**config.mk**
```make
export PLATFORM = asap7
export DESIGN_NAME = bist_pattern_gen
export DESIGN_NICKNAME = d
export VERILOG_FILES = /design/src/rtl/fsim_pkg.sv /design/src/rtl/lfsr_next.sv /design/src/rtl/bist_pattern_gen.sv
export SDC_FILE = /design/constraint.sdc
export NUM_CORES = 1
export LEC_CHECK = 0
export BUFFER_PORTS_ARGS = -buffer_cell BUFx2_ASAP7_75t_R
export CORE_MARGIN = 1.2
export CORE_UTILIZATION = 49
export CORNER = BC
export DETAILED_ROUTE_END_ITERATION = 10
export GPL_TIMING_DRIVEN = 0
export PLACE_DENSITY = 0.76
export REMOVE_ABC_BUFFERS = 1
export SLEW_MARGIN = 30
export SYNTH_ARGS = -nofsm -noshare
export SYNTH_HDL_FRONTEND = slang
export SYNTH_SLANG_ARGS = --single-unit
```
**constraint.sdc**
```tcl
# times in ps, capacitances in fF
create_clock -name clk -period 170 [get_ports clk]
set_input_delay 0 -clock clk [delete_from_list [all_inputs] [get_ports clk]]
set_output_delay 0 -clock clk [all_outputs]
set_load 5 [all_outputs]
```
**src/rtl/fsim_pkg.sv**
```systemverilog
// Shared fault-simulation definitions: pattern-source FSM states, mode encodings
// and the primitive-polynomial tap masks used by the LFSR.
package fsim_pkg;

  typedef enum logic [1:0] {IDLE, RUN, DONE} state_t;

  localparam logic MODE_EXH  = 1'b0;
  localparam logic MODE_LFSR = 1'b1;

  // Bit i set means stage i+1 feeds the XOR. Indexed by register width (2..16).
  localparam logic [15:0] LFSR_TAPS [0:16] = '{
    16'h0000, 16'h0000, 16'h0003, 16'h0006, 16'h000C, 16'h0014, 16'h0030,
    16'h0060, 16'h00B8, 16'h0110, 16'h0240, 16'h0500, 16'h0829, 16'h100D,
    16'h2015, 16'h6000, 16'hD008
  };

endpackage

```
**src/rtl/lfsr_next.sv**
```systemverilog
// One step of a maximal-length Fibonacci LFSR: shift left, XOR of taps into bit 0.
module lfsr_next
  import fsim_pkg::*;
#(
  parameter int WIDTH = 2
) (
  input  logic [WIDTH-1:0] cur,
  output logic [WIDTH-1:0] nxt
);

  localparam logic [15:0]      TAPS16 = LFSR_TAPS[WIDTH];
  localparam logic [WIDTH-1:0] TAPS   = TAPS16[WIDTH-1:0];

  assign nxt = {cur[WIDTH-2:0], ^(cur & TAPS)};

endmodule

```
**src/rtl/bist_pattern_gen.sv**
```systemverilog
// BIST test-pattern source: exhaustive count or LFSR stream onto the CUT inputs,
// with start/busy/done handshake and a hold input for downstream back-pressure.
module bist_pattern_gen
  import fsim_pkg::*;
#(
  parameter int               WIDTH        = 2,
  parameter int               NUM_PATTERNS = 4,
  parameter logic [WIDTH-1:0] SEED         = 'd1
) (
  input  logic             clk,
  input  logic             rst_n,
  input  logic             start,
  input  logic             mode,
  input  logic             seed_load,
  input  logic [WIDTH-1:0] seed_in,
  input  logic             hold,
  output logic [WIDTH-1:0] pattern_out,
  output logic             pattern_valid,
  output logic [15:0]      pattern_idx,
  output logic             busy,
  output logic             done
);

  localparam logic [16:0] EXH_CNT   = 17'd1 << WIDTH;
  localparam logic [15:0] LAST_EXH  = 16'(EXH_CNT - 17'd1);
  localparam logic [15:0] LAST_LFSR = 16'(NUM_PATTERNS - 1);

  state_t           state, state_n;
  logic             mode_q, mode_n;
  logic [WIDTH-1:0] seed_q, seed_n;
  logic [WIDTH-1:0] pat_n, lfsr_nxt;
  logic             valid_n, busy_n, done_n;
  logic [15:0]      idx_n, last;

  lfsr_next #(.WIDTH(WIDTH)) u_lfsr (
    .cur (pattern_out),
    .nxt (lfsr_nxt)
  );

  assign last = (mode_q == MODE_LFSR) ? LAST_LFSR : LAST_EXH;

  always_ff @(posedge clk) begin
    if (!rst_n) begin
      state         <= IDLE;
      mode_q        <= MODE_EXH;
      seed_q        <= SEED;
      pattern_out   <= '0;
      pattern_valid <= 1'b0;
      pattern_idx   <= '0;
      busy          <= 1'b0;
      done          <= 1'b0;
    end else begin
      state         <= state_n;
      mode_q        <= mode_n;
      seed_q        <= seed_n;
      pattern_out   <= pat_n;
      pattern_valid <= valid_n;
      pattern_idx   <= idx_n;
      busy          <= busy_n;
      done          <= done_n;
    end
  end

  always_comb begin
    state_n = state;
    mode_n  = mode_q;
    seed_n  = seed_q;
    pat_n   = pattern_out;
    valid_n = pattern_valid;
    idx_n   = pattern_idx;
    busy_n  = busy;
    done_n  = done;
    case (state)
      IDLE: begin
        // A zero seed would lock the LFSR at all-zeros forever.
        if (seed_load)
          seed_n = (seed_in == '0) ? WIDTH'(1) : seed_in;
        if (start) begin
          state_n = RUN;
          mode_n  = mode;
          pat_n   = (mode == MODE_LFSR) ? seed_q : '0;
          idx_n   = '0;
          valid_n = 1'b1;
          busy_n  = 1'b1;
        end
      end
      RUN: begin
        if (!hold) begin
          if (pattern_idx == last) begin
            state_n = DONE;
            valid_n = 1'b0;
            busy_n  = 1'b0;
            done_n  = 1'b1;
          end else begin
            idx_n = pattern_idx + 16'd1;
            pat_n = (mode_q == MODE_LFSR) ? lfsr_nxt : pattern_out + WIDTH'(1);
          end
        end
      end
      DONE: begin
        state_n = IDLE;
        done_n  = 1'b0;
      end
      default: state_n = IDLE;
    endcase
  end

endmodule

```
**asap7_excerpts/config.mk**
```make
# Some lines of asap7/config.mk
# A value set with ?= is a default, which the design's own settings replace.
export DONT_USE_CELLS          = *x1p*_ASAP7* *xp*_ASAP7*
export DONT_USE_CELLS          += SDF* ICG*
export IO_PLACER_H             ?= M4
export IO_PLACER_V             ?= M5
export MIN_ROUTING_LAYER       ?= M2
export MIN_CLK_ROUTING_LAYER   ?= M4
export MAX_ROUTING_LAYER       ?= M7
```
**asap7_excerpts/tech.lef**
```lef
# Some lines of asap7/lef/asap7_tech_1x_201209.lef
LAYER M1
  TYPE ROUTING ;
  DIRECTION VERTICAL ;
  PITCH 0.036 ;
  WIDTH 0.018 ;
END M1
LAYER M2
  TYPE ROUTING ;
  DIRECTION HORIZONTAL ;
  WIDTH 0.018 ;
  PITCH 0.045 0.036 ;
END M2
LAYER M3
  TYPE ROUTING ;
  DIRECTION VERTICAL ;
  PITCH 0.036 ;
  WIDTH 0.018 ;
END M3
LAYER M4
  TYPE ROUTING ;
  DIRECTION HORIZONTAL ;
  PITCH 0.048 ;
  WIDTH 0.024 ;
END M4
LAYER M5
  TYPE ROUTING ;
  DIRECTION VERTICAL ;
  PITCH 0.048 ;
  WIDTH 0.024 ;
END M5
LAYER M6
  TYPE ROUTING ;
  DIRECTION HORIZONTAL ;
  PITCH 0.064 ;
  WIDTH 0.032 ;
END M6
LAYER M7
  TYPE ROUTING ;
  DIRECTION VERTICAL ;
  PITCH 0.064 ;
  WIDTH 0.032 ;
  TYPE ROUTING ;
  DIRECTION VERTICAL ;
END M7
# Some lines of asap7/lef/asap7sc7p5t_28_R_1x_220121a.lef
SITE asap7sc7p5t
  CLASS CORE ;
  SIZE 0.054 BY 0.270 ;
END asap7sc7p5t
```
**asap7_excerpts/setRC.tcl**
```tcl
# Some lines of asap7/setRC.tcl
# kohm/um and fF/um, for estimates until the routed wires are extracted.
set_layer_rc -layer M2 -resistance 4.62311E-02 -capacitance 1.84542E-01
set_layer_rc -layer M3 -resistance 3.63251E-02 -capacitance 1.53955E-01
set_layer_rc -layer M4 -resistance 2.03083E-02 -capacitance 1.89434E-01
set_layer_rc -layer M5 -resistance 1.93005E-02 -capacitance 1.71593E-01
set_layer_rc -layer M6 -resistance 1.18619E-02 -capacitance 1.76146E-01
set_layer_rc -layer M7 -resistance 1.25311E-02 -capacitance 1.47030E-01
set_wire_rc -signal -resistance 3.23151E-02 -capacitance 1.73323E-01
set_wire_rc -clock -resistance 5.13971E-02 -capacitance 1.44549E-01
```
**asap7_excerpts/cells.lib**
```liberty
/* Excerpt of the cell library that the flow read, with its values unchanged. It holds, for a
   selection of cell families, the type with the most total area after synthesis (run 1). Some cells
   of the worst setup path after layout (run 1) are included. Some of that path's arcs have their
   delay table, with only the index points near the path's slews and loads. Of an arc's conditions,
   only those that set its delay on the path are kept. The other tables are samples, cut to their
   first index points. Units and nominal conditions, the same in each file, are given once.
   Everything else is left out. */
/* asap7/lib/NLDM/asap7sc7p5t_INVBUF_RVT_FF_nldm_220122.lib.gz */
library (asap7sc7p5t_INVBUF_RVT_FF_nldm_211120) {
  delay_model : table_lookup;
  capacitive_load_unit (1,ff);
  leakage_power_unit : "1pW";
  time_unit : "1ps";
  voltage_unit : "1V";
  nom_temperature : 0;
  nom_voltage : 0.77;
  operating_conditions (PVT_0P77V_0C) {
    process : 1;
    temperature : 0;
    voltage : 0.77;
  }
  cell (INVx1_ASAP7_75t_R) {
    area : 0.04374;
    leakage_power () {
      value : 32.6162;
    }
    pin (Y) {
      direction : output;
      function : "!A";
    }
    pin (A) {
      direction : input;
      capacitance : 0.683716;
      rise_capacitance : 0.683678;
      fall_capacitance : 0.683716;
    }
  }
}
/* asap7/lib/NLDM/asap7sc7p5t_OA_RVT_FF_nldm_211120.lib.gz */
library (asap7sc7p5t_OA_RVT_FF_nldm_211120) {
  lu_table_template (delay_template_7x7_x1) {
    variable_1 : input_net_transition;
    variable_2 : total_output_net_capacitance;
  }
  cell (OA211x2_ASAP7_75t_R) {
    area : 0.11664;
    leakage_power () {
      value : 109.87;
    }
    pin (Y) {
      direction : output;
      function : "(A1 * B * C) + (A2 * B * C)";
      timing () {
        related_pin : "B";
        timing_sense : positive_unate;
        timing_type : combinational;
        when : "(A1 * !A2 * C)";
        cell_rise (delay_template_7x7_x1) {
          index_1 ("5, 10, 20");
          index_2 ("1.44, 2.88");
          values ( \
            "19.9853, 22.859", \
            "21.0047, 23.8775", \
            "23.1398, 26.0131" \
          );
        }
      }
    }
    pin (A1) {
      direction : input;
      capacitance : 0.541166;
      rise_capacitance : 0.536639;
      fall_capacitance : 0.541166;
    }
    pin (A2) {
      direction : input;
      capacitance : 0.570419;
      rise_capacitance : 0.570067;
      fall_capacitance : 0.570419;
    }
    pin (B) {
      direction : input;
      capacitance : 0.437017;
      rise_capacitance : 0.437017;
      fall_capacitance : 0.430291;
    }
    pin (C) {
      direction : input;
      capacitance : 0.447261;
      rise_capacitance : 0.447261;
      fall_capacitance : 0.439142;
    }
  }
  cell (OAI21x1_ASAP7_75t_R) {
    area : 0.11664;
    pin (Y) {
      direction : output;
      function : "(!A1 * !A2) + (!B)";
      timing () {
        related_pin : "A2";
        timing_sense : negative_unate;
        timing_type : combinational;
        cell_rise (delay_template_7x7_x1) {
          index_1 ("10, 20, 40");
          index_2 ("0.72, 1.44");
          values ( \
            "8.79694, 10.7015", \
            "10.6223, 12.7978", \
            "13.2696, 15.9262" \
          );
        }
      }
    }
    pin (A1) {
      direction : input;
      capacitance : 1.23921;
      rise_capacitance : 1.23921;
      fall_capacitance : 1.22492;
    }
    pin (A2) {
      direction : input;
      capacitance : 1.07892;
      rise_capacitance : 1.07761;
      fall_capacitance : 1.07892;
    }
    pin (B) {
      direction : input;
      capacitance : 1.37889;
      rise_capacitance : 1.37827;
      fall_capacitance : 1.37889;
    }
  }
}
/* asap7/lib/NLDM/asap7sc7p5t_SIMPLE_RVT_FF_nldm_211120.lib.gz */
library (asap7sc7p5t_SIMPLE_RVT_FF_nldm_250407) {
  lu_table_template (delay_template_7x7) {
    variable_1 : input_net_transition;
    variable_2 : total_output_net_capacitance;
  }
  cell (AND3x1_ASAP7_75t_R) {
    area : 0.08748;
    cell_leakage_power : 64.4823;
    leakage_power () {
      value : 64.4823;
    }
    pin (Y) {
      direction : output;
      function : "(A * B * C)";
    }
    pin (A) {
      direction : input;
      capacitance : 0.653322;
      rise_capacitance : 0.652422;
      fall_capacitance : 0.653322;
    }
    pin (B) {
      direction : input;
      capacitance : 0.612447;
      rise_capacitance : 0.612447;
      fall_capacitance : 0.601276;
    }
    pin (C) {
      direction : input;
      capacitance : 0.645417;
      rise_capacitance : 0.645417;
      fall_capacitance : 0.633478;
    }
  }
  cell (NAND2x1_ASAP7_75t_R) {
    area : 0.08748;
    cell_leakage_power : 73.0228;
    leakage_power () {
      value : 73.0228;
    }
    pin (Y) {
      direction : output;
      function : "(!A) + (!B)";
    }
    pin (A) {
      direction : input;
      capacitance : 1.07898;
      rise_capacitance : 1.07898;
      fall_capacitance : 1.04531;
    }
    pin (B) {
      direction : input;
      capacitance : 1.08055;
      rise_capacitance : 1.07894;
      fall_capacitance : 1.08055;
    }
  }
  cell (OR2x2_ASAP7_75t_R) {
    area : 0.08748;
    pin (Y) {
      direction : output;
      function : "(A) + (B)";
      timing () {
        related_pin : "A";
        timing_sense : positive_unate;
        timing_type : combinational;
        cell_fall (delay_template_7x7) {
          index_1 ("10, 20, 40");
          index_2 ("1.44, 2.88");
          values ( \
            "17.8061, 20.2612", \
            "20.041, 22.4971", \
            "23.4809, 26.0188" \
          );
        }
      }
    }
    pin (A) {
      direction : input;
      capacitance : 0.574119;
      rise_capacitance : 0.561511;
      fall_capacitance : 0.574119;
    }
    pin (B) {
      direction : input;
      capacitance : 0.572042;
      rise_capacitance : 0.572042;
      fall_capacitance : 0.571471;
    }
  }
  cell (OR4x1_ASAP7_75t_R) {
    area : 0.10206;
    pin (Y) {
      direction : output;
      function : "(A) + (B) + (C) + (D)";
      timing () {
        related_pin : "C";
        timing_sense : positive_unate;
        timing_type : combinational;
        cell_fall (delay_template_7x7) {
          index_1 ("5, 10");
          index_2 ("2.88, 5.76, 11.52");
          values ( \
            "32.5978, 40.5182, 54.6336", \
            "33.4832, 41.4054, 55.5268" \
          );
        }
      }
    }
    pin (A) {
      direction : input;
      capacitance : 0.65693;
      rise_capacitance : 0.65693;
      fall_capacitance : 0.65538;
    }
    pin (B) {
      direction : input;
      capacitance : 0.613645;
      rise_capacitance : 0.602144;
      fall_capacitance : 0.613645;
    }
    pin (C) {
      direction : input;
      capacitance : 0.612334;
      rise_capacitance : 0.599666;
      fall_capacitance : 0.612334;
    }
    pin (D) {
      direction : input;
      capacitance : 0.630443;
      rise_capacitance : 0.61667;
      fall_capacitance : 0.630443;
    }
  }
  cell (OR4x2_ASAP7_75t_R) {
    area : 0.11664;
    pin (Y) {
      direction : output;
      function : "(A) + (B) + (C) + (D)";
      timing () {
        related_pin : "C";
        timing_sense : positive_unate;
        timing_type : combinational;
        cell_fall (delay_template_7x7) {
          index_1 ("20, 40");
          index_2 ("5.76, 11.52");
          values ( \
            "42.2917, 50.8846", \
            "45.6838, 54.2735" \
          );
        }
      }
    }
    pin (A) {
      direction : input;
      capacitance : 0.656953;
      rise_capacitance : 0.656953;
      fall_capacitance : 0.655805;
    }
    pin (B) {
      direction : input;
      capacitance : 0.61397;
      rise_capacitance : 0.602273;
      fall_capacitance : 0.61397;
    }
    pin (C) {
      direction : input;
      capacitance : 0.611683;
      rise_capacitance : 0.599487;
      fall_capacitance : 0.611683;
    }
    pin (D) {
      direction : input;
      capacitance : 0.629715;
      rise_capacitance : 0.616013;
      fall_capacitance : 0.629715;
    }
  }
}
/* asap7/lib/NLDM/asap7sc7p5t_SEQ_RVT_FF_nldm_220123.lib */
library (asap7sc7p5t_SEQ_RVT_FF_nldm_220123) {
  lu_table_template (delay_template_7x7) {
    variable_1 : input_net_transition;
    variable_2 : total_output_net_capacitance;
  }
  power_lut_template (passive_power_template_7x1) {
    variable_1 : input_transition_time;
  }
  cell (DFFHQNx1_ASAP7_75t_R) {
    area : 0.2916;
    leakage_power () {
      value : 150.698;
    }
    pin (QN) {
      direction : output;
      function : "IQN";
      timing () {
        related_pin : "CLK";
        timing_sense : non_unate;
        timing_type : rising_edge;
        cell_fall (delay_template_7x7) {
          index_1 ("20, 40");
          index_2 ("0.72, 1.44, 2.88");
          values ( \
            "36.461, 40.0331, 45.8049", \
            "40.3932, 43.9543, 49.7248" \
          );
        }
      }
    }
    pin (CLK) {
      direction : input;
      capacitance : 0.52201;
      rise_capacitance : 0.517449;
      fall_capacitance : 0.52201;
      internal_power () {
        when : "(!D * !QN)";
        fall_power (passive_power_template_7x1) {
          index_1 ("5, 10, 20");
          values ( \
            "0.729938, 0.724046, 0.718802" \
          );
        }
      }
    }
    pin (D) {
      direction : input;
      capacitance : 0.62135;
      rise_capacitance : 0.62135;
      fall_capacitance : 0.619256;
    }
    ff (IQN,IQNN) {
      clocked_on : "CLK";
      next_state : "!D";
    }
  }
}
```
# ---- Word-level counts from Yosys, hierarchy flattened
# Cells that the tools add are included.
# Widths: inputs -> output; s select.
dict set report op_classes {
  n_mux 22
  n_eq_ne 7
  add_sub_neg 2
  n_reduce_logical 11
}
# cell count
set op_table {}
lappend op_table {{$mux 16} 3}
lappend op_table {{$pmux 16 s2} 1}
lappend op_table {{$mux 2} 9}
lappend op_table {{$add 16x1->16 const B} 1}
lappend op_table {{$eq 16x2->1 const B} 1}
lappend op_table {{$ne 2x2->1 const B} 4}
lappend op_table {{$pmux 2 s2} 2}
lappend op_table {{$reduce_and 4->1} 2}
lappend op_table {{$reduce_and 3->1} 2}
lappend op_table {{$mux 1} 5}
lappend op_table {{$logic_not 2->1} 2}
lappend op_table {{$pmux 1 s2} 2}
lappend op_table {{$reduce_and 2->1} 2}
lappend op_table {{$reduce_bool 2->1} 2}
lappend op_table {{$add 2x1->2 const B} 1}
lappend op_table {{$eq 2x1->1 const B} 1}
lappend op_table {{$eq 2x2->1 const B} 1}
lappend op_table {{$reduce_xor 2->1} 1}
dict set report totals {
  out_inout_bits 21
  reg_bits 25
}

# ---- Longest topological paths before layout
# Gate-level depths: netlist (run 1).
dict set report logic_depth {
  depth_word 5
  depth_mapped 6
}

# ---- By module
# A second synthesis (run 1) with hierarchy kept.
dict set report unflattened {
  hier_cells 152
  area_unflattened_um2 18.794
}
# mod cells_per_inst instances seq_area_each_um2 area_per_inst_um2
set by_module_without_submodules {}
lappend by_module_without_submodules {bist_pattern_gen 150 1 7.290 18.546}
lappend by_module_without_submodules {lfsr_next 2 1 0.000 0.248}

# ---- Worst setup path before layout (run 1)
# OpenSTA, ideal clock, no wires.
dict set report synth_path {
  kind {register -> register}
  start {register pattern_idx[0]}
  end {register pattern_idx[12]}
  arrival_time_ps 178.1
  setup_ps 15.2
  setup_slack_ps -23.3
  required_time_ps 154.8
  path_stages_with_launch 7
  path_buffers 1
  cell_sequence {DFFHQNx1 > OR2x2 > OR4x1 > OR4x1 > BUFx3 > OAI21x1 > OA211x2}
}
dict set report synth_between {
  elab_chain_cells 4
  word_cells_on_any_way 7
  classes_between {add/sub (1); eq/ne (2); mux (3); reduce/logical (1)}
}
# item line_no
set synth_lines {}
lappend synth_lines {{start: declaration} bist_pattern_gen.sv:19} ;# output logic [15:0] pattern_idx,
lappend synth_lines {{start signal: assignment} bist_pattern_gen.sv:58} ;# pattern_idx <= idx_n;
lappend synth_lines {{$add 16x1->16} bist_pattern_gen.sv:95} ;# idx_n = pattern_idx + 16'd1;
lappend synth_lines {{$mux 16} bist_pattern_gen.sv:89} ;# if (pattern_idx == last) begin
lappend synth_lines {{$mux 16} bist_pattern_gen.sv:88} ;# if (!hold) begin
lappend synth_lines {{$pmux 16 s2} bist_pattern_gen.sv:73} ;# case (state)
# Several ways; a longest one is shown, not always the timed one. The select of a mux whose other input is x is not followed.
# A chain may end at the register's enable or synchronous reset.

# ---- Worst setup path in the final report (run 1)
dict set report layout_path {
  start {register pattern_idx[0]}
  end {register pattern_idx[11]}
}
# Same word-level chain as after synthesis.

# ---- Use of the excerpt's cells after synthesis (run 1)
# cell_type count total_area_um2
set synth_cell_usage {}
lappend synth_cell_usage {DFFHQNx1 25 7.290}
lappend synth_cell_usage {OA211x2 10 1.166}
lappend synth_cell_usage {OAI21x1 10 1.166}
lappend synth_cell_usage {AND3x1 13 1.137}
lappend synth_cell_usage {INVx1 26 1.137}
lappend synth_cell_usage {NAND2x1 11 0.962}
lappend synth_cell_usage {OR4x1 5 0.510}
lappend synth_cell_usage {OR2x2 3 0.262}
lappend synth_cell_usage {{other types (21)} 47 4.957}
lappend synth_cell_usage {{all cells} 150 18.590}

# ---- Worst setup path after layout (run 1), arc by arc
# With extracted wires. A load is pins plus wire; the timer also models wire resistance, so a delay can differ from the table's value at that load.
dict set report layout_launch {
  kind {register -> register}
  launch_clock_arrival_ps 36.4
}
# cell_type pins edge_in_out wire_delay_in_ps in_slew_ps output_load_fF arc_delay_ps t_out_ps
set layout_path_arcs {}
lappend layout_path_arcs {DFFHQNx1 CLK->QN rise->fall 0.0 30.1 1.57 42.5 78.9}
lappend layout_path_arcs {OR2x2 A->Y fall->fall 0.1 18.2 1.91 20.4 99.4}
lappend layout_path_arcs {OR4x1 C->Y fall->fall 0.2 9.4 4.36 37.2 136.8}
lappend layout_path_arcs {OR4x2 C->Y fall->fall 0.6 29.8 6.20 44.0 181.3}
lappend layout_path_arcs {OAI21x1 A2->Y fall->rise 1.3 26.4 0.81 11.7 194.3}
lappend layout_path_arcs {OA211x2 B->Y rise->rise 0.1 13.6 0.79 20.5 214.9}
dict set report layout_capture {
  arrival_time_ps 215.0
  required_time_ps 199.5
  setup_slack_ps -15.5
}

==> flow_metrics.py, run 1 <==
metrics = {
    "final_layout": {
        "fillCellCount": 195,
        "drive_gt1_share_pct": 50.5,
        "final_cell_mix": "BUFx2 (42), INVx1 (24), BUFx3 (21)",
        "num-nets-final": 219,
        "multi_input_area_um2": 10.3,
        "syn2layout_area_growth_pct": 35.9,
        "seqCellArea_um2": 7.38,
        "final-instance-count-excl-fill": 254,
        "mostFrequentLayoutCell": "BUFx2",
        "final_core_util_pct": 69.7,
        "antenna_cells": 0,
    },
    "global_routing": {
        "grt_max_degree": 16,
        "grt_overflow": 0,
        "grt_pass1_vias": 1502,
        "grt_pass1_wl_um": 647,
        "track_usage_pct": 6.52,
    },
    "setup_path": {
        "startpoint_type": "flip-flop",
        "ff2ff_setup_slack_ps": -15,
        "critPathMaxFanout": 6,
        "crit_path_end_kind": "flip-flop",
        "reg2reg_to": "pattern_idx[11]",
        "worstPathArrival_ps": 215,
        "r2r_cells": 5,
        "critPathRequiredTime_ps": 200,
        "crit_type": "flip-flop to flip-flop",
        "r2r-start": "pattern_idx[0]",
    },
    "placement": {
        "post-place-ws_ps": -39.5,
        "portBuffers": 28,
        "hpwl_um": 255,
        "gp_congestion": 0.476,
        "dp.cells": 216,
    },
    "clocking": {
        "clk_pin_slew_worst_paths_ps": 30,
        "cts_buffer_depth": 2,
        "numCtsBuffers": 3,
        "clockRootBuffer": "BUFx2",
        "cts_tree": "done",
        "cts_sinks": 25,
        "clkLatencyLatePin_ps": 38,
        "cts_max_level": 1,
    },
    "die": {
        "fp.dieH_um": 8.56,
        "die-area_um2": 73.3,
        "rows": 22,
        "start_util_pct": 51.3,
        "core_area_um2": 36.2,
        "num_io_pins": 29,
        "die_w_um": 8.56,
    },
    "route": {
        "wl_um": 390,
        "via_per_inst": 6.22,
        "drt_iter0_drc": 48,
        "routed-via-count": 1579,
        "drt-m2-wl_um": 157,
        "dr_wl_m4_um": 30,
        "wl_per_cell_um": 1.54,
        "final_antenna_net_count": 0,
        "drc": 0,
        "top_layer_used": "M5",
        "first_pass_iters": 3,
        "wl_m3_um": 183,
    },
    "logic_synthesis": {
        "async_flop_share_pct": 0,
        "syn_avg_cell_area_um2": 0.124,
        "ys_types": 29,
        "synth_top_area_cell": "DFFHQNx1",
        "ys_seq_area_share_pct": 39.2,
        "synth-main-ff-cell": "DFFHQNx1",
        "yosysTopAreaCellShare_pct": 39.2,
        "syn_inst": 150,
        "ys_ff_latch": 25,
        "yosysWarnings": 1,
        "ys_top_cells_by_area": "DFFHQNx1 (39%), OA211x2 (6.3%), OAI21x1 (6.3%), AND3x1 (6.1%), INVx1 (6.1%)",
        "synth_area_um2": 18.6,
    },
    "timing": {
        "fin_hold_ws_ps": 5.04,
        "finalCritPeriodShare_pct": 109,
        "relSlewSlack_pct": 84.2,
        "fin_worst_skew_ps": 4.16,
        "slew_viol_final": 0,
        "worst_slack_ps": -15.5,
        "setup_violations": 12,
        "fmax_mhz": 5390,
        "fin_crit_ps": 185,
        "rsz0062_at_grt": "true",
        "hold_viol": 0,
        "worst_slew_pin_slew_ps": 50.4,
    },
    "power": {
        "pwr-share-seq_pct": 52.1,
        "p_clk_share_pct": 29.5,
        "ir_drop_mv": 6.53,
        "p_sw_mw": 0.119,
        "pwr-share-comb_pct": 18.4,
        "switching_share_pct": 26.1,
        "power.leakage_nw": 17.8,
        "intPower_mw": 0.335,
        "power_density_nw_per_um2": 17900,
    },
    "hold_path": {
        "hold_depth": 4,
        "hp-class": "input port to flip-flop",
        "min_to": "pattern_out[0]",
        "hp-start": "mode",
    },
    "status": {
        "violations": "negative setup slack",
        "status": "finished, violations left",
    },
    "flow_run": {
        "maxCapViolCount": 0,
    },
}
power by group through the flow:
stage | sequential [mW] | clock (mW) | combinational (mW)
floorplan | 0.244 | 0 | 0.0531
global placement | 0.244 | 0 | 0.0678
detailed placement | 0.245 | 0 | 0.0681
CTS | 0.236 | 0.136 | 0.0811
global route | 0.237 | 0.142 | 0.0869
finish | 0.236 | 0.134 | 0.0832
layout make-up:
type                    count  area share [%]
well taps                  44            5.08
flip-flops and latches     25            29.2
inverters                  26            4.62
multi-input cells          95            40.8
clock buffers               4            1.79
repair buffers             60            18.5
cell families (layout without fill, tap and decap cells):
logic type      after synthesis  count (layout)  synth area share (%)
simple gates                 61              62                  31.4
compound gates               30              31                  18.4
xor+xnor                      2               2                  1.80
flops                        25              25                  39.2
buf+inv                      32              90                  9.18
worst max path at each step:
stage / from / endpoint / slack (ps) / cells after the start
2_1_floorplan: pattern_idx[0] / pattern_idx[9] / -30 / 5
3_3_place_gp: pattern_idx[0] / pattern_idx[9] / -38 / 5
3_5_place_dp: pattern_idx[0] / pattern_idx[9] / -40 / 5
4_1_cts: pattern_idx[9] / pattern_idx[15] / -16 / 5
5_1_grt: pattern_idx[9] / pattern_idx[15] / -19 / 5
6_report: pattern_idx[0] / pattern_idx[11] / -15 / 5
cells in the mapped netlist (2+ instances only):
master and count:
AND2x2 5, AND3x1 13, AND4x1 6, AND5x1 3, AO21x1 5, BUFx2 3, DFFHQNx1 25, INVx1 26
NAND2x1 11, OA211x2 10, OA21x2 3, OAI21x1 10, OR2x2 3, OR2x4 2, OR3x1 7, OR4x1 5
sequential cells by signal, indices dropped and copies added (netlist names):
name         cells
pattern_out      2
done             1
busy             1
mode_q           1
state            2
pattern_idx     16
seed_q           2
timing repair:
| action | in CTS | in global routing |
|---|---|---|
| hold buffers | 11 | 0 |
| gates cloned | 2 | 0 |
| pin swaps | 19 | 17 |
| endpoints found under the setup margin | 18 | 16 |
| gates resized for setup | 9 | 5 |
| hold endpoints to repair | 10 | 0 |
| setup buffers | 18 | 3 |
critical path: stages, from the launching register on:
cell	delay, ps
DFFHQNx1	43
OR2x2	20
OR4x1	37
OR4x2	44
OAI21x1	12
OA211x2	20
per-stage QoR:
step	TNS, ps	area (µm²)	power [mW]
final	-106	25.3	0.453
after global routing	-162	25.3	0.465
after CTS	-79.0	24.8	0.453
after detailed placement	-455	21.3	0.313
after global placement	-432	21.3	0.312
after floorplan	-299	18.0	0.297
per-layer routing:
metal	global-route usage (%)	up-vias
M7	0	-
M6	0	0
M5	2.89	0
M4	1.85	21
M3	12.2	99
M2	14.9	821
M1	-	638
Power figures use the tool's default switching activity.
==> inputs of run 2 (changes only) <==
- SYNTH_HIERARCHICAL: unset -> 1
- SYNTH_MINIMUM_KEEP_SIZE: unset -> 0
==> flow_metrics.py, run 2 <==
metrics = {
    "power": {
        "power.leakage_nw": 18.4,
        "ir_drop_mv": 7.51,
        "power_density_nw_per_um2": 20000,
    },
    "flow_run": {
        "maxCapViolCount": 0,
    },
    "clocking": {
        "cts_sinks": 25,
        "clockRootBuffer": "BUFx2",
        "cts_max_level": 1,
        "cts_buffer_depth": 2,
        "clkLatencyLatePin_ps": 39,
        "cts_tree": "done",
        "clk_pin_slew_worst_paths_ps": 36,
        "numCtsBuffers": 3,
    },
    "placement": {
        "hpwl_um": 253,
        "placedInstanceArea_um2": 21.7,
        "dp.cells": 219,
        "portBuffers": 28,
        "gp_congestion": 0.481,
    },
    "timing": {
        "rsz0062_at_grt": "true",
        "fin_crit_ps": 181,
        "worst_slack_ps": -11.0,
        "worst_slew_pin_slew_ps": 44.0,
        "relSlewSlack_pct": 86.3,
        "finalCritPeriodShare_pct": 106,
        "fin_worst_skew_ps": 4.46,
        "fmax_mhz": 5520,
        "slew_viol_final": 0,
        "setup_tns_ps": -66.6,
        "setup_violations": 11,
        "hold_viol": 0,
    },
    "die": {
        "num_io_pins": 29,
        "die-area_um2": 73.8,
        "die_w_um": 8.59,
        "core_area_um2": 36.2,
        "start_util_pct": 51.9,
        "fp.dieH_um": 8.59,
        "rows": 22,
    },
    "logic_synthesis": {
        "ys_top_cells_by_count": "INVx1 (30), DFFHQNx1 (25), NAND2x1 (10), OAI21x1 (10), AND3x1 (9)",
        "ys_top_cells_by_area": "DFFHQNx1 (39%), INVx1 (7.0%), OAI21x1 (6.2%), NAND2x1 (4.7%), OA211x2 (4.3%)",
        "ys_types": 30,
        "synth_area_um2": 18.8,
        "yosysMostFrequentCell": "INVx1",
        "syn_avg_cell_area_um2": 0.124,
        "ys_ff_latch": 25,
        "yosysWarnings": 33,
        "synth-main-ff-cell": "DFFHQNx1",
        "yosysTopAreaCellShare_pct": 38.8,
        "syn_inst": 152,
        "synth_top_area_cell": "DFFHQNx1",
        "ys_seq_area_share_pct": 38.8,
        "async_flop_share_pct": 0,
    },
    "route": {
        "routed-via-count": 1550,
        "wl_per_cell_um": 1.55,
        "drt_iter0_drc": 10,
        "first_pass_iters": 2,
        "wl_um": 400,
        "final_antenna_net_count": 0,
        "drc": 0,
        "via_per_inst": 6.01,
    },
    "status": {
        "violations": "negative setup slack",
        "status": "finished, violations left",
    },
    "setup_path": {
        "max_stage_delay_ps": 46,
        "startpoint_type": "flip-flop",
        "path_cells": "OR5x1, OR2x2, OR4x2, OAI21x1, OA211x2",
        "crit_path_end_kind": "flip-flop",
        "worstPathArrival_ps": 211,
        "critPathRequiredTime_ps": 200,
        "crit_type": "flip-flop to flip-flop",
        "critPathSlowestCell": "DFFHQNx1",
        "critPathMaxFanout": 5,
    },
    "final_layout": {
        "mostFrequentLayoutCell": "BUFx2",
        "final_cell_mix": "BUFx2 (42), INVx1 (30), BUFx3 (22)",
        "final_core_util_pct": 70.9,
        "final-instance-count-excl-fill": 258,
        "fillCellCount": 189,
        "num-nets-final": 223,
        "regMostFlops": "pattern_idx",
        "syn2layout_area_growth_pct": 36.7,
        "antenna_cells": 0,
        "largest_register_ffs": 16,
        "drive_gt1_share_pct": 51.4,
        "stdcell_area_um2": 25.7,
    },
    "global_routing": {
        "grt_pass1_vias": 1521,
        "grt_pass1_wl_um": 668,
        "grt_overflow": 0,
        "grt_max_degree": 16,
        "track_usage_pct": 6.79,
    },
    "hold_path": {
        "hp-class": "input port to flip-flop",
    },
}
run 2: changes by cell type after synthesis, moves of 2 or more:
cell / change
AND3x1: -4
INVx1: +4
OA21x2: +4
OR4x1: -4
OA211x2: -3
AO32x1: +2
OR3x2: +2
XNOR2x1: +2
run 2: layer usage:
layer  vias up  GRT usage [%]  routed length (µm)
M7           -              0                   0
M5           0           1.82                  13
M2         825           13.9                 152
M6           0              0                   0
M4          14           2.94                  36
M1         627              -                   -
M3          84           14.1                 198
run 2: kinds of logic (layout without fill, tap and decap cells):
kind of cell    after synthesis  after routing  share of synthesized area [%]
simple gates                 54             54                           27.2
compound gates               33             33                           20.2
buf+inv                      35             97                           9.31
xor+xnor                      5              5                           4.58
flops                        25             25                           38.8
run 2: final cells by class:
class	count	area (µm²)	share of cell area (%)
Clock buffer	4	0.656	2.55
Inverter	30	1.31	5.11
Multi-Input combinational cell	92	10.0	39.0
Sequential cell	25	7.36	28.7
Tap cell	44	1.28	4.99
Timing Repair Buffer	63	5.06	19.7
run 2: power breakdown:
part / switching [mW] / internal, mW / total (mW)
Clock: 0.0760 / 0.103 / 0.179
Sequential: 0.00580 / 0.231 / 0.236
Combinational: 0.0509 / 0.0474 / 0.0983
run 2: path summary, 6_finish.rpt:
kind                        from         endpoint  slack [ps]  cells past startpoint
setup reg to reg  pattern_idx[4]  pattern_idx[11]         -11                      5
hold / removal             rst_n             busy           2                      4
hold reg to reg             done             done          47                      2
setup / recovery  pattern_idx[4]  pattern_idx[11]         -11                      5
run 2: repair_timing:
action / in CTS / in global routing
hold endpoints to repair: 10 / 0
pin swaps: 5 / 8
gates resized for setup: 6 / 3
setup buffers: 21 / 3
setup endpoints to repair: 15 / 16
hold buffers: 11 / 0
run 2: stage by stage:
stage                     hold slack, ps  setup WS [ps]  power (mW)
final                               1.55          -11.0       0.513
after global routing                1.76          -13.9       0.522
after CTS                           1.47          -9.90       0.511
after detailed placement            18.4          -22.4       0.324
after global placement              18.4          -22.0       0.323
after floorplan                    -4.28          -15.4       0.307
run 2: worst max-delay path, delay by kind of cell (launching register included):
family,cells,cell delay [ps]
and+or+nand+nor,3,95
DFF,1,46
AOI/OAI and AO/OA,2,30
==> inputs of run 3 (changes only) <==
- HOLD_SLACK_MARGIN: unset -> 3.0
==> flow_metrics.py, run 3 (synthesized netlist as in run 2, its figures left out) <==
metrics = {
    "status": {
        "status": "finished, violations left",
        "violations": "negative setup slack",
    },
    "timing": {
        "fin_worst_skew_ps": 4.26,
        "fin_hold_ws_ps": 6.36,
        "worst_slew_pin_slew_ps": 43.7,
        "slew_viol_final": 0,
        "setup_violations": 11,
        "fin_crit_ps": 181,
        "hold_viol": 0,
        "finalCritPeriodShare_pct": 106,
        "rsz0062_at_grt": "true",
        "fmax_mhz": 5530,
        "relSlewSlack_pct": 86.3,
        "worst_slack_ps": -10.7,
    },
    "final_layout": {
        "num-nets-final": 227,
        "final_cell_mix": "BUFx2 (46), INVx1 (30), BUFx3 (22)",
        "largest_register_ffs": 16,
        "antenna_cells": 0,
        "fillCellCount": 190,
        "regMostFlops": "pattern_idx",
        "drive_gt1_share_pct": 52.3,
        "mostFrequentLayoutCell": "BUFx2",
        "syn2layout_area_growth_pct": 38.2,
    },
    "route": {
        "first_pass_iters": 2,
        "wl_um": 404,
        "drc": 0,
        "via_per_inst": 5.97,
        "final_antenna_net_count": 0,
        "drt_iter0_drc": 21,
        "routed-via-count": 1563,
        "wl_per_cell_um": 1.54,
    },
    "setup_path": {
        "crit_type": "flip-flop to flip-flop",
        "critPathBufInv": 0,
        "reg2reg_to": "pattern_idx[11]",
        "r2r_cells": 5,
        "startpoint_type": "flip-flop",
        "r2r-start": "pattern_idx[4]",
        "critPathMaxFanout": 5,
        "crit_path_end_kind": "flip-flop",
        "path_cells": "OR5x1, OR2x2, OR4x2, OAI21x1, OA211x2",
        "critPathSlowestCell": "DFFHQNx1",
        "path_delay_family": "simple AND/OR/NAND/NOR gates",
        "max_stage_delay_ps": 46,
        "worstPathArrival_ps": 211,
        "critPathRequiredTime_ps": 200,
        "ff2ff_setup_slack_ps": -11,
    },
    "clocking": {
        "cts_max_level": 1,
        "cts_sinks": 25,
        "cts_tree": "done",
        "clk_pin_slew_worst_paths_ps": 36,
        "clockRootBuffer": "BUFx2",
        "cts_buffer_depth": 2,
        "numCtsBuffers": 3,
        "clkLatencyLatePin_ps": 39,
    },
    "placement": {
        "post-place-ws_ps": -22.4,
        "portBuffers": 28,
        "hpwl_um": 253,
        "gp_congestion": 0.481,
    },
    "power": {
        "ir_drop_mv": 7.51,
        "power.leakage_nw": 18.6,
        "power_density_nw_per_um2": 19900,
    },
    "die": {
        "rows": 22,
        "core_area_um2": 36.2,
        "die-area_um2": 73.8,
        "start_util_pct": 51.9,
        "die_w_um": 8.59,
        "fp.dieH_um": 8.59,
        "num_io_pins": 29,
    },
    "global_routing": {
        "grt_util_m3_pct": 14.5,
        "track_usage_pct": 6.91,
        "grt_max_degree": 16,
        "use_m4_pct": 2.94,
        "grt_pass1_wl_um": 681,
        "grt_use_m2_pct": 14.1,
        "gr-max-usage-layer": "M3",
        "grt_overflow": 0,
        "grt_pass1_vias": 1549,
    },
    "hold_path": {
        "hp-start": "mode",
        "hp-class": "input port to flip-flop",
        "min_to": "pattern_out[0]",
        "hold_depth": 4,
    },
    "flow_run": {
        "maxCapViolCount": 0,
    },
}
[run 3: changes by cell type in the layout (fill, tap and decap cells not counted)]
cell   before  now
BUFx2      42   46
[run 3: final cells by class]
type	instances	area (µm²)	area share [%]
inverter	30	1.31	5.05
tap	44	1.28	4.94
clock buffer	4	0.656	2.53
timing repair buffer	67	5.35	20.6
multi-input combinational	92	10.0	38.6
sequential	25	7.36	28.3
[run 3: worst max-delay path by stage]
| stage | from | endpoint | cells past startpoint |
|---|---|---|---|
| 2_1_floorplan | pattern_idx[0] | pattern_idx[11] | 5 |
| 3_3_place_gp | pattern_idx[0] | pattern_idx[11] | 5 |
| 3_5_place_dp | pattern_idx[0] | pattern_idx[11] | 5 |
| 4_1_cts | pattern_idx[4] | pattern_idx[11] | 5 |
| 5_1_grt | pattern_idx[4] | pattern_idx[11] | 5 |
| 6_report | pattern_idx[4] | pattern_idx[11] | 5 |
[run 3: per-stage QoR]
stage	utilization [%]	cells	TNS [ps]	area [µm²]	total power, mW
after floorplan	-	147	-103	18.4	0.307
after global routing	71.7	262	-102	26.0	0.525
final	71.7	262	-65.2	26.0	0.516
after detailed placement	59.8	219	-207	21.7	0.324
after global placement	59.8	219	-198	21.7	0.323
after CTS	70.7	259	-40.5	25.6	0.513
[run 3: metal layers]
layer / routed length, µm / vias to the layer above / share of wire, %
M6: 0 / 0 / 0
M7: 0 / - / 0
M5: 13 / 0 / 3.2
M2: 151 / 823 / 37
M3: 200 / 91 / 50
M4: 39 / 14 / 9.7
M1: - / 635 / -
[run 3: repair_timing]
item | in CTS | in global routing
endpoints found under the setup margin | 15 | 16
gates resized for setup | 6 | 3
setup buffers | 21 | 3
endpoints found under the hold margin | 10 | 0
hold buffers | 15 | 0
pin swaps | 5 | 8
[run 3: where the power goes]
group | internal [mW] | switching [mW] | total (mW)
clock network | 0.103 | 0.0760 | 0.179
registers | 0.231 | 0.00580 | 0.236
logic | 0.0494 | 0.0517 | 0.101
total | 0.383 | 0.134 | 0.516
[run 3: worst register-to-register path, delay by kind of cell (launching register included)]
family,cells,stage delay [ps]
compound gates,2,30
simple gates,3,96
flops,1,46
